[config.mk]
export PLATFORM = ihp-sg13g2
export DESIGN_NAME = alu_decode_stage
export DESIGN_NICKNAME = d
export VERILOG_FILES = /design/src/rtl/alu_decode_stage.sv
export SDC_FILE = /design/constraint.sdc
export NUM_CORES = 1
export LEC_CHECK = 0
export ABC_AREA = 1
export ABC_CLOCK_PERIOD_IN_PS = 1910
export BUFFER_PORTS_ARGS = -buffer_cell sg13g2_buf_2
export CORE_UTILIZATION = 50
export DETAILED_ROUTE_END_ITERATION = 8
export PLACE_DENSITY = 0.85
export RECOVER_POWER = 50
export SKIP_LAST_GASP = 1
export SYNTH_ARGS = -nofsm -noshare
export SYNTH_HDL_FRONTEND = slang
export SYNTH_SLANG_ARGS = --single-unit
[constraint.sdc]
create_clock -name clk -period 1.91 [get_ports clk]
set_input_delay 0.0955 -clock clk [delete_from_list [all_inputs] [get_ports clk]]
set_output_delay 0.0955 -clock clk [all_outputs]
set_load 0.01 [all_outputs]
[src/rtl/alu_decode_stage.sv]
// RV32I decode/issue stage feeding the ALU: OP, OP-IMM, LUI and AUIPC become registered a/b/op/mod plus rd/we.
// Build option ALU_DECODE_SKID_EN selects a two-entry skid buffer with a registered in_ready.
module alu_decode_stage (
    input  logic        clk,
    input  logic        reset,
    input  logic        flush,
    input  logic        in_valid,
    output logic        in_ready,
    input  logic [31:0] in_instr,
    input  logic [31:0] in_pc,
    input  logic [31:0] in_rs1_data,
    input  logic [31:0] in_rs2_data,
    output logic        out_valid,
    input  logic        out_ready,
    output logic [31:0] out_a,
    output logic [31:0] out_b,
    output logic [2:0]  out_op,
    output logic        out_mod,
    output logic [4:0]  out_rd,
    output logic        out_we,
    output logic        out_illegal
);

    localparam logic [6:0] OPC_OP     = 7'b0110011;
    localparam logic [6:0] OPC_OP_IMM = 7'b0010011;
    localparam logic [6:0] OPC_LUI    = 7'b0110111;
    localparam logic [6:0] OPC_AUIPC  = 7'b0010111;

    localparam logic [6:0] F7_BASE = 7'b0000000;
    localparam logic [6:0] F7_ALT  = 7'b0100000;

    localparam logic [2:0] F3_ADD = 3'd0;
    localparam logic [2:0] F3_SLL = 3'd1;
    localparam logic [2:0] F3_SR  = 3'd5;

    typedef struct packed {
        logic signed [31:0] a;
        logic signed [31:0] b;
        logic [2:0]         op;
        logic               mod;
        logic [4:0]         rd;
        logic               we;
        logic               illegal;
    } bundle_t;

    function automatic logic signed [31:0] negate(input logic [31:0] v);
        return -$signed(v);
    endfunction

    function automatic logic signed [31:0] sext12(input logic [11:0] imm);
        return {{20{imm[11]}}, imm};
    endfunction

    function automatic logic signed [31:0] shamt(input logic [4:0] sh);
        return {27'b0, sh};
    endfunction

    function automatic logic signed [31:0] upper20(input logic [19:0] imm);
        return {imm, 12'b0};
    endfunction

    function automatic bundle_t decode(
        input logic [31:0] instr,
        input logic [31:0] pc,
        input logic [31:0] rs1,
        input logic [31:0] rs2
    );
        bundle_t    d;
        logic [6:0] opcode;
        logic [2:0] f3;
        logic [6:0] f7;
        logic       is_shift;
        logic       legal;

        opcode   = instr[6:0];
        f3       = instr[14:12];
        f7       = instr[31:25];
        is_shift = (f3 == F3_SLL) || (f3 == F3_SR);
        d        = '0;
        d.rd     = instr[11:7];
        legal    = 1'b0;

        case (opcode)
            OPC_OP: begin
                legal = (f7 == F7_BASE) || ((f7 == F7_ALT) && ((f3 == F3_ADD) || (f3 == F3_SR)));
                d.a   = $signed(rs1);
                d.op  = f3;
                if ((f3 == F3_ADD) && (f7 == F7_ALT))
                    d.b = negate(rs2);
                else if (is_shift)
                    d.b = shamt(rs2[4:0]);
                else
                    d.b = $signed(rs2);
                d.mod = (f3 == F3_SR) && instr[30];
            end
            OPC_OP_IMM: begin
                // Only the shift forms reuse imm[11:5] as a funct7 field.
                legal = !is_shift || (f7 == F7_BASE) || ((f7 == F7_ALT) && (f3 == F3_SR));
                d.a   = $signed(rs1);
                d.op  = f3;
                d.b   = is_shift ? shamt(instr[24:20]) : sext12(instr[31:20]);
                d.mod = (f3 == F3_SR) && instr[30];
            end
            OPC_LUI: begin
                legal = 1'b1;
                d.b   = upper20(instr[31:12]);
            end
            OPC_AUIPC: begin
                legal = 1'b1;
                d.a   = $signed(pc);
                d.b   = upper20(instr[31:12]);
            end
            default: legal = 1'b0;
        endcase

        if (!legal) begin
            d.a   = '0;
            d.b   = '0;
            d.op  = F3_ADD;
            d.mod = 1'b0;
        end
        d.illegal = !legal;
        d.we      = legal && (d.rd != 5'd0);
        return d;
    endfunction

    bundle_t dec_p0;
    bundle_t bundle_p1;
    logic    vld_p1;
    logic    in_fire;

    assign dec_p0  = decode(in_instr, in_pc, in_rs1_data, in_rs2_data);
    assign in_fire = in_valid && in_ready;

`ifdef ALU_DECODE_SKID_EN
    bundle_t skid_p1;
    logic    skid_vld_p1;

    // in_ready comes straight from a flop, so out_ready never reaches it combinationally.
    assign in_ready = !skid_vld_p1;

    // ---- p0 -> p1: output register with skid entry ----
    always_ff @(posedge clk or posedge reset) begin
        if (reset) begin
            vld_p1      <= 1'b0;
            skid_vld_p1 <= 1'b0;
            bundle_p1   <= '0;
        end else if (flush) begin
            vld_p1      <= 1'b0;
            skid_vld_p1 <= 1'b0;
        end else if (!vld_p1 || out_ready) begin
            if (skid_vld_p1) begin
                bundle_p1   <= skid_p1;
                vld_p1      <= 1'b1;
                skid_vld_p1 <= 1'b0;
            end else if (in_fire) begin
                bundle_p1 <= dec_p0;
                vld_p1    <= 1'b1;
            end else begin
                vld_p1 <= 1'b0;
            end
        end else if (in_fire) begin
            skid_vld_p1 <= 1'b1;
        end
    end

    // Skid payload is qualified by skid_vld_p1, so it needs no reset.
    always_ff @(posedge clk) begin
        if (in_fire && vld_p1 && !out_ready)
            skid_p1 <= dec_p0;
    end
`else
    assign in_ready = !vld_p1 || out_ready;

    // ---- p0 -> p1: single output register ----
    always_ff @(posedge clk or posedge reset) begin
        if (reset) begin
            vld_p1    <= 1'b0;
            bundle_p1 <= '0;
        end else if (flush) begin
            vld_p1 <= 1'b0;
        end else if (in_fire) begin
            bundle_p1 <= dec_p0;
            vld_p1    <= 1'b1;
        end else if (out_ready) begin
            vld_p1 <= 1'b0;
        end
    end
`endif

    assign out_valid   = vld_p1;
    assign out_a       = $unsigned(bundle_p1.a);
    assign out_b       = $unsigned(bundle_p1.b);
    assign out_op      = bundle_p1.op;
    assign out_mod     = bundle_p1.mod;
    assign out_rd      = bundle_p1.rd;
    assign out_we      = bundle_p1.we;
    assign out_illegal = bundle_p1.illegal;

endmodule

**Yosys cells after proc, flatten, opt, wreduce, memory -nomap -nowiden**

Cells that the tools add are included.

- $add $sub $neg: 1
- Equal/unequal tests: 7
- Muxes and demuxes: 11
- Bitwise operators: 1
- Reductions and logical operators: 22

Operators by type and width:

| kind | number |
|---|---|
| 32-bit 2-to-1 mux | 3 |
| 32-bit case mux with 3 select lines | 1 |
| 68-bit 2-to-1 mux | 1 |
| 32-bit case mux with 2 select lines | 1 |
| 32-bit negator | 1 |
| 7-bit by 6-bit equality test with 1-bit output, second input constant | 3 |
| 7-bit by 5-bit equality test with 1-bit output, second input constant | 2 |
| 7-bit logical NOT | 1 |
| 1-bit logical AND | 6 |
| 1-bit logical OR | 6 |
| 5-bit nonzero test | 1 |
| 4-bit 2-to-1 mux | 1 |
| 2-bit OR reduction | 2 |
| 3-bit by 1-bit equality test with 1-bit output, second input constant | 1 |
| 3-bit equality test, second input constant | 1 |
| 1-bit logical NOT | 3 |
| 3-bit logical NOT | 1 |
| 1-bit 2-to-1 mux | 3 |
| 1-bit case mux with 3 select lines | 1 |
| 3-bit nonzero test | 1 |
| 2-bit AND reduction | 1 |
| 1-bit inverter | 1 |

- Register bits: 76
- Bits of input ports: 133
- Output and inout port bits: 77
- Word-level logic and storage cells: 50

**Longest topological paths before layout**

Gate-level depths: netlist of run 1.

- Depth in word-level cells: 7
- Gate-level depth with buffers: 15
- Gate-level depth less buffers: 15

**Worst setup path after synthesis of run 1**

OpenSTA, ideal clock, no wires.

- Path type: input port to flip-flop
- From: input port in_rs2_data[1]
- To: register bundle_p1, in the netlist out_b[31]
- Setup time: 0.123 ns
- Arrival: 1.590 ns
- Data required time: 1.787 ns
- Setup slack: 0.197 ns
- Stages: 14
- Path buffers: 0
- Cells stage by stage: nor2_2 nand4_1 nor3_2 nand4_1 nor3_2 nand4_1 nand2_2 nand3_1 nor2_2 nand2_2 nor2b_2 nand2b_1 nand3_1 a21oi_2

- Cells in the longest elaborated chain, start to end: 4

RTL lines:

| item | RTL line | text |
|---|---|---|
| start, declared | 12 | `input logic [31:0] in_rs2_data,` |
| 32-bit negator | 47 | `return -$signed(v);` |
| 32-bit 2-to-1 mux | 88 | `if ((f3 == F3_ADD) && (f7 == F7_ALT))` |
| 32-bit case mux with 3 select lines | 83 | `case (opcode)` |
| 68-bit 2-to-1 mux | 116 | `if (!legal) begin` |
| end signal, assigned | 183 | `bundle_p1 <= dec_p0;` |
| end, declared | 128 | `bundle_t bundle_p1;` |

Every way passes these cells.
A chain may end at the register's enable or synchronous reset.

**Worst setup path in the final report of run 1**

- From: input port in_instr[13]
- To: register bundle_p1, in the netlist out_a[0]

- Cells in the longest elaborated chain, start to end: 7
- Elaborated cells on any way between the ends: 13
- Those cells by class: 2 x eq/ne; 2 x mux; 9 x reduce/logical

RTL lines:

| item | RTL line | text |
|---|---|---|
| start, declared | 9 | `input logic [31:0] in_instr,` |
| 3-bit by 1-bit equality test with 1-bit output or 3-bit equality test (tied branches) | 78, 85, 98 |  |
| 1-bit logical OR | 78 | `is_shift = (f3 == F3_SLL) \|\| (f3 == F3_SR);` |
| 1-bit logical NOT | 98 | `legal = !is_shift \|\| (f7 == F7_BASE) \|\| ((f7 == F7_ALT) && (f3 == F3_SR));` |
| 1-bit logical OR (2 in series) | 98 |  |
| 1-bit case mux with 3 select lines (*) | 83 |  |
| 68-bit 2-to-1 mux (*) | 116 |  |

Mark *: on every way between the ends. The rest lies on a longest branch, timed or not.

==> results of run 1 <==
-- critical path, stage by stage --
cell	delay [ns]
dlygate4sd3_1	0.37
buf_2	0.09
nor4_1	0.17
nand2_1	0.10
inv_1	0.13
a22oi_1	0.10
nand2_1	0.05
inv_1	0.08
nor2_1	0.11
inv_1	0.12
buf_1	0.20
buf_1	0.19
o21ai_1	0.13
-- cell type report --
| cell class | instances | area (sq um) |
|---|---|---|
| Fill cell | 723 | 4117 |
| Sequential cell | 76 | 3723 |
| Multi-Input combinational cell | 403 | 3690 |
| Timing Repair Buffer | 319 | 2963 |
| Clock buffer | 17 | 391.9 |
| Inverter | 56 | 304.8 |
| Clock inverter | 4 | 21.77 |
-- worst max path at each step --
| stage | start | to | slack [ns] | depth (start not counted) |
|---|---|---|---|---|
| 2_1_floorplan | in_rs2_data[1] | out_b[31] | 0.20 | 14 |
| 3_3_place_gp | in_rs2_data[2] | out_b[31] | 0.11 | 15 |
| 3_5_place_dp | in_instr[6] | out_a[24] | 0.04 | 15 |
| 4_1_cts | in_instr[13] | out_a[24] | 0.19 | 13 |
| 5_1_grt | in_instr[12] | out_a[24] | 0.05 | 14 |
| 6_report | in_instr[13] | out_a[0] | 0.17 | 13 |
-- cells in the final DEF (no fill, tap or decap), drive strengths merged --
master	synthesis	final
nor4	4	4
nand3	19	19
a22oi	40	40
nand2	101	101
and2	4	4
a21oi	64	64
buf	31	299
nand2b	7	7
nor2	35	35
nand3b	7	7
a21o	20	20
o21ai	77	77
nor2b	6	6
a221oi	2	2
mux2	4	4
inv	56	60
nand4	4	4
dfrbpq	76	76
dlygate4sd3	0	37
nor3	9	9
-- through the flow --
stage | cell area [sq um] | worst slack (ns)
finish | 11100 | 0.1688
global route | 11100 | 0.05349
detailed placement | 10150 | 0.03780
floorplan | 7953 | 0.1969
CTS | 11080 | 0.1855
global placement | 10150 | 0.1125
-- registers in the layout (all words and copies together), names as in the netlist --
signal / cells
out_a: 32
out_b: 32
out_rd: 5
out_op: 3
out_illegal: 1
out_mod: 1
out_valid: 1
out_we: 1
-- routing by layer --
metal	vias to the layer above	track usage, %
Metal1	2625	-
Metal2	2441	30.19
Metal3	293	18.86
Metal5	-	0
Metal4	9	0.4877
-- power groups by stage --
stage               combinational (mW)  clock, mW  sequential [mW]
floorplan                       0.0911          0             2.21
global placement                 0.252          0             2.20
detailed placement               0.263          0             2.20
CTS                              0.299       1.08             2.18
global route                     0.333       1.15             2.18
finish                           0.309       1.07             2.18
-- cells by family after synthesis --
| logic type | synth area share [%] |
|---|---|
| and+or+nand+nor | 20.31 |
| muxes | 0.9128 |
| DFF | 46.83 |
| AOI/OAI and AO/OA | 25.17 |
| buffers and inverters | 6.777 |
==> results.sh, run 1 <==
export IMPL_finalSetupViolCount=0
export IMPL_p_sw_uw=595.3
export IMPL_die_h_um=161.1
export IMPL_required_ns=2.11
export IMPL_synth_area_per_cell_sq_um=14.05
export IMPL_rows=32
export IMPL_yosys_area_top_type="dfrbpq_1"
export IMPL_p_seq_share_pct=61.2
export IMPL_final_cells=875
export IMPL_path_class="input pin to register"
export IMPL_synthTopCellsByArea="dfrbpq_1, nand2_1, o21ai_1, a21oi_1, a22oi_1"
export IMPL_holdCritPathClass="input pin to register"
export IMPL_cts_buffers=17
export IMPL_fp_dieArea_sq_mm=0.02596
export IMPL_synth_nets=699
export IMPL_vias=5368
export IMPL_dp_hpwl_um=19390
export IMPL_ys_seq_area_share_pct=46.83
export IMPL_arrival_ns=1.94
export IMPL_antenna_found_initial=0
export IMPL_cts_buffer_depth=2
export IMPL_portBuffers=209
export IMPL_ctsHtreeMaxLevel=4
export IMPL_synth_commonest_cells="nand2_1, o21ai_1, dfrbpq_1, a21oi_1, inv_1"
export IMPL_layout_drive_gt1_share_pct=22.74
export IMPL_grt_overflow=0
export IMPL_dp_cells=817
export IMPL_critPathLaunchType="input pin"
export IMPL_utilization_pct=72.94
export IMPL_area_growth_pct=39.52
export IMPL_worstReg2RegStart="out_valid"
export IMPL_maxCapViolations=0
export IMPL_slew_headroom_pct=84.23
export IMPL_synth_top_area_share_pct=46.83
export IMPL_r2r_cells=8
export IMPL_p_leak_nw=332.0
export IMPL_netlist_area_sq_mm=0.007953
export IMPL_switching_share_pct=16.71
export IMPL_cts_resized_gates=0
export IMPL_cts_tree="done"
export IMPL_power_mw=3.562
export IMPL_r2r_end="out_a[0]"
export IMPL_synth_seq_cells=76
export IMPL_rsz0062_at_grt="false"
export IMPL_nets=1006
export IMPL_ir_drop_mv=16.26
export IMPL_routedWlPerCell_um=27.76
export IMPL_viasPerCell=6.135
export IMPL_dr_pass1_iters=5
export IMPL_gp_congestion=0.5550
export IMPL_finalHoldViolations=0
export IMPL_worstSetupEndpointType="register"
export IMPL_p_per_area_mw_per_mm2=321.0
export IMPL_clock_sinks=76
export IMPL_final_period_utilization_pct=91.16
export IMPL_grt_pass1_wl_um=35530
export IMPL_syn_inst=566
export IMPL_synth_flop_cell="dfrbpq_1"
export IMPL_yosys_warnings=1
export IMPL_clk_latency_ns=0.33
export IMPL_hold_path_end="out_a[9]"
export IMPL_internal_power_mw=2.966
export IMPL_clk_pin_slew_ns=0.03
export IMPL_core_area_sq_mm=0.01521
export IMPL_cp_max_fo=8
export IMPL_cts_hold_buf=32
export IMPL_fanout_violations=1
export IMPL_grt_max_degree=17
export IMPL_finalSetupTns_ns=0
export IMPL_violations="max-fanout violations"
export IMPL_pin_count=210
export IMPL_initial_core_util_pct=52.28
export IMPL_highest_layer="Metal5"
export IMPL_antenna_cells=0
export IMPL_run_status="finished with violations"
export IMPL_ant_nets=0
export IMPL_wl_metal4_um=1560
export IMPL_min_from="in_pc[9]"
export IMPL_synth_most_common_cell="nand2_1"
export IMPL_finClkSkew_ns=0.004274
export IMPL_metal2Wirelength_um=11800
export IMPL_postCtsSetupRepairBufs=0
export IMPL_rrSetupSlack_ns=0.41
export IMPL_wirelength_um=24290
export IMPL_die_x_um=161.1
export IMPL_grt_pass1_vias=5113
export IMPL_whs_ns=0.01157
export IMPL_wl_metal3_um=10890
export IMPL_max_freq_mhz=574.3
export IMPL_cts_root_buffer="buf_4"
export IMPL_grtUsageTotal_pct=12.05
export IMPL_maxSlewViolCount=0
export IMPL_p_comb_share_pct=8.7
export IMPL_holdPathStages=3
export IMPL_drcViolationCount=0
export IMPL_num_tap_cells=0
export IMPL_yosysUniqueCellTypes=26
export IMPL_p_clk_share_pct=30.1
export IMPL_period_needed_ns=1.741
export IMPL_drtIter0Drc=429
export IMPL_tightest_slew_ns=0.3954
No activity file was read; power rests on OpenSTA's default activity.
==> inputs of run 2 (changes only) <==
--- a/config.mk
+++ b/config.mk
@@ -5,12 +5,11 @@
 export SDC_FILE = /design/constraint.sdc
 export NUM_CORES = 1
 export LEC_CHECK = 0
-export ABC_AREA = 1
 export ABC_CLOCK_PERIOD_IN_PS = 1910
 export BUFFER_PORTS_ARGS = -buffer_cell sg13g2_buf_2
 export CORE_UTILIZATION = 50
 export DETAILED_ROUTE_END_ITERATION = 8
-export PLACE_DENSITY = 0.85
+export PLACE_DENSITY = 0.84
 export RECOVER_POWER = 50
 export SKIP_LAST_GASP = 1
 export SYNTH_ARGS = -nofsm -noshare
==> run 2 against run 1 <==
Against the previous run:
- the flow still finishes with violations (max-fanout violations)
- final cell count is 8.6% lower
- critical path depth is 5 lower
- via count is 3.6% lower
- power grew 5.1%
- core utilization is 4.8 points lower
- clock-buffer cell count unchanged
==> results.sh, run 2 <==
export IMPL_synth_area_per_cell_sq_um=15.65
export IMPL_antenna_cells=0
export IMPL_path_buf_inv=2
export IMPL_crit_family="simple AND/OR/NAND/NOR gates"
export IMPL_metal2Wirelength_um=11680
export IMPL_ir_drop_mv=7.741
export IMPL_clk_pin_slew_ns=0.03
export IMPL_num_tap_cells=0
export IMPL_final_period_utilization_pct=84.28
export IMPL_initial_core_util_pct=51.98
export IMPL_critPathSlowestCell="dlygate4sd3_1"
export IMPL_final_fill_count=825
export IMPL_dp_hpwl_um=19820
export IMPL_path_depth=8
export IMPL_die_x_um=164.2
export IMPL_path_cells="dlygate4sd3_1 -> buf_2 -> nor4_2 -> nand4_1 -> nor2_1 -> nand3_1 -> a221oi_1 -> a221oi_1"
export IMPL_maxSlewViolCount=0
export IMPL_drtIter0Drc=442
export IMPL_portBuffers=209
export IMPL_final_cell_mix="buf_2, buf_1, dfrbpq_1, nor3_1, a21o_1"
export IMPL_preCtsSetupSlack_ns=0.2407
export IMPL_cts_buffers=17
export IMPL_yosysUniqueCellTypes=33
export IMPL_wl_metal4_um=1375
export IMPL_fanout_violations=1
export IMPL_critPathLaunchType="input pin"
export IMPL_finalSetupTns_ns=0
export IMPL_yosys_area_top_type="dfrbpq_1"
export IMPL_fp_dieArea_sq_mm=0.02695
export IMPL_rsz0062_at_grt="false"
export IMPL_cp_slowest_stage_delay_ns=0.37
export IMPL_clk_latency_ns=0.33
export IMPL_cp_max_fo=6
export IMPL_holdCritPathClass="input pin to register"
export IMPL_antenna_found_initial=0
export IMPL_postCtsSetupRepairBufs=0
export IMPL_postPlaceCellArea_sq_mm=0.01034
export IMPL_worstSetupEndpointType="register"
export IMPL_cts_root_buffer="buf_4"
export IMPL_synth_most_common_cell="dfrbpq_1"
export IMPL_nets=931
export IMPL_rows=33
export IMPL_period_needed_ns=1.610
export IMPL_cts_buffer_depth=2
export IMPL_dp_cells=764
export IMPL_grt_pass1_wl_um=35550
export IMPL_grt_overflow=0
export IMPL_wirelength_um=23860
export IMPL_viasPerCell=6.469
export IMPL_wl_metal3_um=10800
export IMPL_fin_area_sq_mm=0.01093
export IMPL_grt_pass1_vias=5076
export IMPL_r2r_end="out_b[30]"
export IMPL_cts_resized_gates=0
export IMPL_core_area_sq_mm=0.01605
export IMPL_synthTopCellsByArea="dfrbpq_1, a21o_1, nor3_1, a22oi_1, a221oi_1"
export IMPL_clock_sinks=76
export IMPL_synth_commonest_cells="dfrbpq_1, nor3_1, a21o_1, buf_1, a22oi_1"
export IMPL_ctsHtreeMaxLevel=4
export IMPL_run_status="finished with violations"
export IMPL_worstReg2RegStart="out_valid"
export IMPL_synth_top_area_share_pct=44.65
export IMPL_finClkSkew_ns=0.002320
export IMPL_ant_nets=0
export IMPL_finalSetupViolCount=0
export IMPL_max_freq_mhz=621.2
export IMPL_crit_end="out_b[30]"
export IMPL_maxCapViolations=0
export IMPL_ys_seq_area_share_pct=44.65
export IMPL_syn_inst=533
export IMPL_netlist_area_sq_mm=0.008341
export IMPL_grtUsageTotal_pct=11.72
export IMPL_gp_congestion=0.5896
export IMPL_setup_ws_ns=0.3003
export IMPL_routedWlPerCell_um=29.83
export IMPL_power_mw=3.743
export IMPL_p_leak_nw=383.3
export IMPL_synth_nets=666
export IMPL_area_growth_pct=31.00
export IMPL_pin_count=210
export IMPL_final_cells=800
export IMPL_die_h_um=164.2
export IMPL_cp_common_cell="a221oi_1"
export IMPL_arrival_ns=1.81
export IMPL_synth_flop_cell="dfrbpq_1"
export IMPL_tightest_slew_ns=0.4366
export IMPL_p_per_area_mw_per_mm2=342.6
export IMPL_final_common_cell="buf_2"
export IMPL_violations="max-fanout violations"
export IMPL_yosys_warnings=1
export IMPL_grt_max_degree=17
export IMPL_crit_start="in_rs2_data[16]"
export IMPL_path_class="input pin to register"
export IMPL_dr_pass1_iters=5
export IMPL_finalHoldViolations=0
export IMPL_synth_seq_cells=76
export IMPL_cts_tree="done"
export IMPL_rrSetupSlack_ns=0.55
export IMPL_required_ns=2.11
export IMPL_highest_layer="Metal5"
export IMPL_r2r_cells=7
export IMPL_cts_hold_buf=15
export IMPL_layout_drive_gt1_share_pct=24.50
export IMPL_vias=5175
export IMPL_drcViolationCount=0
export IMPL_slew_headroom_pct=82.59
## run 2: logic make-up (layout without fill, tap and decap cells)
kind of cell	after synthesis	in the layout	synth area share, %
buffers and inverters	75	342	6.636
AO/OA/AOI/OAI	160	160	21.70
AND/OR/NAND/NOR	197	197	21.76
multiplexers	21	21	4.569
XOR/XNOR	4	4	0.6962
flip-flops	76	76	44.65
## run 2: report_power, final
part	switching [mW]	internal [mW]	total [mW]
registers	0.0261	2.24	2.26
logic	0.218	0.193	0.411
clock network	0.433	0.637	1.07
total	0.677	3.07	3.74
## run 2: worst min-delay path by stage
| stage | from | endpoint | cells after the start |
|---|---|---|---|
| floorplan | flush | out_valid | 1 |
| global placement | flush | out_valid | 2 |
| detailed placement | flush | out_valid | 2 |
| CTS | in_rs2_data[28] | out_b[28] | 3 |
| global route | in_pc[4] | out_a[4] | 4 |
| finish | in_rs2_data[28] | out_b[28] | 3 |
## run 2: layout make-up
cell class | count | area (sq um) | area share, %
Clock buffer | 17 | 391.9 | 3.587
Inverter | 28 | 152.4 | 1.395
Multi-Input combinational cell | 382 | 4064 | 37.20
Sequential cell | 76 | 3723 | 34.08
Timing Repair Buffer | 293 | 2573 | 23.55
Clock inverter | 4 | 21.77 | 0.1993
## run 2: layer usage
layer | up-vias | GRT usage, %
Metal1 | 2537 | -
Metal2 | 2371 | 29.35
Metal3 | 265 | 18.44
Metal4 | 2 | 0.2892
Metal5 | - | 0
## run 2: per-stage QoR
stage	hold WS, ns	util (%)
4_1_cts	0.009529	68.52
5_1_grt	0.008890	68.09
6_report	0.02308	68.09
2_1_floorplan	0.1482	-
3_5_place_dp	0.2215	64.42
3_3_place_gp	0.2142	64.42
## run 2: worst reg2reg max path: cells and delay by family (launching register included)
| kind | cells | stage delay (ns) |
|---|---|---|
| buffers and inverters | 2 | 0.37 |
| flip-flops | 1 | 0.18 |
| AND/OR/NAND/NOR | 3 | 0.45 |
| AO/OA/AOI/OAI | 2 | 0.24 |
==> inputs of run 3 (changes only) <==
--- a/config.mk
+++ b/config.mk
@@ -5,7 +5,7 @@
 export SDC_FILE = /design/constraint.sdc
 export NUM_CORES = 1
 export LEC_CHECK = 0
-export ABC_CLOCK_PERIOD_IN_PS = 1910
+export ABC_CLOCK_PERIOD_IN_PS = 1500
 export BUFFER_PORTS_ARGS = -buffer_cell sg13g2_buf_2
 export CORE_UTILIZATION = 50
 export DETAILED_ROUTE_END_ITERATION = 8
==> constraint.sdc (replaced) <==
create_clock -name clk -period 1.5 [get_ports clk]
set_input_delay 0.075 -clock clk [delete_from_list [all_inputs] [get_ports clk]]
set_output_delay 0.075 -clock clk [all_outputs]
set_load 0.01 [all_outputs]
==> run 3 against run 2 <==
Against the previous run:
- die area unchanged
- largest cell class unchanged
- final cell count is 3.8% higher
- clock skew is 0.0012 ns higher
- the flow still finishes with violations (max-fanout violations)
==> results.sh, run 3 (synthesized netlist as in run 2, its figures left out) <==
export IMPL_p_comb_share_pct=11.3
export IMPL_min_from="in_rs2_data[8]"
export IMPL_fanout_violations=1
export IMPL_tightest_slew_ns=0.3570
export IMPL_holdCritPathClass="input pin to register"
export IMPL_switching_share_pct=17.93
export IMPL_rows=33
export IMPL_holdPathStages=3
export IMPL_die_h_um=164.2
export IMPL_cts_buffer_depth=2
export IMPL_fp_dieArea_sq_mm=0.02695
export IMPL_grt_overflow=0
export IMPL_antenna_found_initial=0
export IMPL_preCtsSetupSlack_ns=-0.02168
export IMPL_r2r_cells=8
export IMPL_ant_nets=0
export IMPL_layout_drive_gt1_share_pct=25.06
export IMPL_critPathLaunchType="input pin"
export IMPL_grt_pass1_wl_um=35560
export IMPL_path_cells="dlygate4sd3_1 -> buf_2 -> nor2_1 -> and2_1 -> and2_1 -> a221oi_1 -> buf_2 -> buf_1 -> nor3_1 -> a21o_1"
export IMPL_pin_count=210
export IMPL_violations="max-fanout violations"
export IMPL_finClkSkew_ns=0.003524
export IMPL_final_common_cell="buf_2"
export IMPL_hold_path_end="out_b[8]"
export IMPL_grt_max_degree=17
export IMPL_max_freq_mhz=701.0
export IMPL_final_cell_mix="buf_2, buf_1, dfrbpq_1, nor3_1, a21o_1"
export IMPL_cp_max_fo=8
export IMPL_grtUsageTotal_pct=11.62
export IMPL_final_period_utilization_pct=95.10
export IMPL_maxCapViolations=0
export IMPL_internal_power_mw=3.920
export IMPL_crit_family="buffers and inverters"
export IMPL_run_status="finished with violations"
export IMPL_portBuffers=209
export IMPL_ctsHtreeMaxLevel=4
export IMPL_critPathSlowestCell="dlygate4sd3_1"
export IMPL_utilization_pct=70.27
export IMPL_arrival_ns=1.64
export IMPL_finalHoldViolations=0
export IMPL_period_needed_ns=1.426
export IMPL_drcViolationCount=0
export IMPL_clk_latency_ns=0.33
export IMPL_rsz0062_at_grt="false"
export IMPL_die_x_um=164.2
export IMPL_grt_pass1_vias=5148
export IMPL_vias=5295
export IMPL_viasPerCell=6.380
export IMPL_gp_congestion=0.5812
export IMPL_p_clk_share_pct=28.5
export IMPL_ir_drop_mv=7.848
export IMPL_finalSetupViolCount=0
export IMPL_wirelength_um=24050
export IMPL_required_ns=1.71
export IMPL_clk_pin_slew_ns=0.03
export IMPL_nets=961
export IMPL_antenna_cells=0
export IMPL_cts_buffers=17
export IMPL_drtIter0Drc=418
export IMPL_cp_slowest_stage_delay_ns=0.34
export IMPL_cts_root_buffer="buf_4"
export IMPL_p_seq_share_pct=60.3
export IMPL_path_class="input pin to register"
export IMPL_maxSlewViolCount=0
export IMPL_num_tap_cells=0
export IMPL_routedWlPerCell_um=28.97
export IMPL_setup_ws_ns=0.07356
export IMPL_core_area_sq_mm=0.01605
export IMPL_path_buf_inv=4
export IMPL_worstSetupEndpointType="register"
export IMPL_p_sw_uw=856.3
export IMPL_cts_tree="done"
export IMPL_rrSetupSlack_ns=0.22
export IMPL_area_growth_pct=35.20
export IMPL_dp_hpwl_um=19720
export IMPL_p_per_area_mw_per_mm2=423.6
export IMPL_initial_core_util_pct=51.98
export IMPL_worstReg2RegStart="out_valid"
export IMPL_dr_pass1_iters=4
export IMPL_clock_sinks=76
export IMPL_p_leak_nw=367.5
export IMPL_r2r_end="out_op[0]"
export IMPL_slew_headroom_pct=85.76
==> run 3: metrics by stage <==
step	std cells	hold WS [ns]	area (sq um)	TNS (ns)	total power [mW]
2_1_floorplan	533	0.1277	8343	0	3.115
3_3_place_gp	783	0.1934	10530	0	3.391
3_5_place_dp	784	0.1977	10540	-0.1449	3.411
4_1_cts	826	0.0003309	11290	0	4.798
5_1_grt	830	0.001748	11280	0	4.928
6_report	830	0.01158	11280	0	4.777
==> run 3: what timing repair did <==
action,CTS,global route
hold endpoints to repair,20,2
gates resized for setup,0,1
setup endpoints to repair,0,4
setup buffers,0,2
hold buffers,21,2
==> run 3: final cells by class <==
type	count	area [sq um]
multi-input combinational	382	4068
timing repair buffer	323	2919
fill	796	4770
sequential	76	3723
clock inverter	4	21.77
inverter	28	152.4
clock buffer	17	391.9
==> run 3: worst max path at each step <==
stage	startpoint	end	slack, ns	cells after the start
6_report	in_instr[25]	out_a[30]	0.07	10
5_1_grt	in_rs2_data[16]	out_b[30]	0.02	8
4_1_cts	in_rs2_data[9]	out_b[30]	0.05	8
3_5_place_dp	in_instr[31]	out_a[30]	-0.02	9
3_3_place_gp	in_instr[31]	out_a[3]	0.06	9
2_1_floorplan	in_rs2_data[9]	out_b[23]	0.30	8
==> run 3: worst reg2reg max path, delay by kind of cell, from the launching register on <==
family,cells,stage delay [ns]
buffers and inverters,4,0.59
and+or+nand+nor,3,0.32
AOI/OAI and AO/OA,1,0.05
DFF,1,0.19
==> run 3: power groups by stage <==
| stage | Sequential [mW] | Clock, mW | Combinational, mW |
|---|---|---|---|
| finish | 2.88 | 1.36 | 0.539 |
| global route | 2.88 | 1.46 | 0.583 |
| CTS | 2.88 | 1.38 | 0.541 |
| detailed placement | 2.91 | 0 | 0.505 |
| global placement | 2.90 | 0 | 0.486 |
| floorplan | 2.92 | 0 | 0.194 |
==> run 3: metal layers <==
| metal | GRT usage [%] | wire [um] | vias up |
|---|---|---|---|
| Metal1 | - | - | 2599 |
| Metal2 | 28.92 | 11830 | 2458 |
| Metal3 | 18.41 | 10850 | 233 |
| Metal4 | 0.2552 | 1349 | 5 |
| Metal5 | 0 | 23 | - |
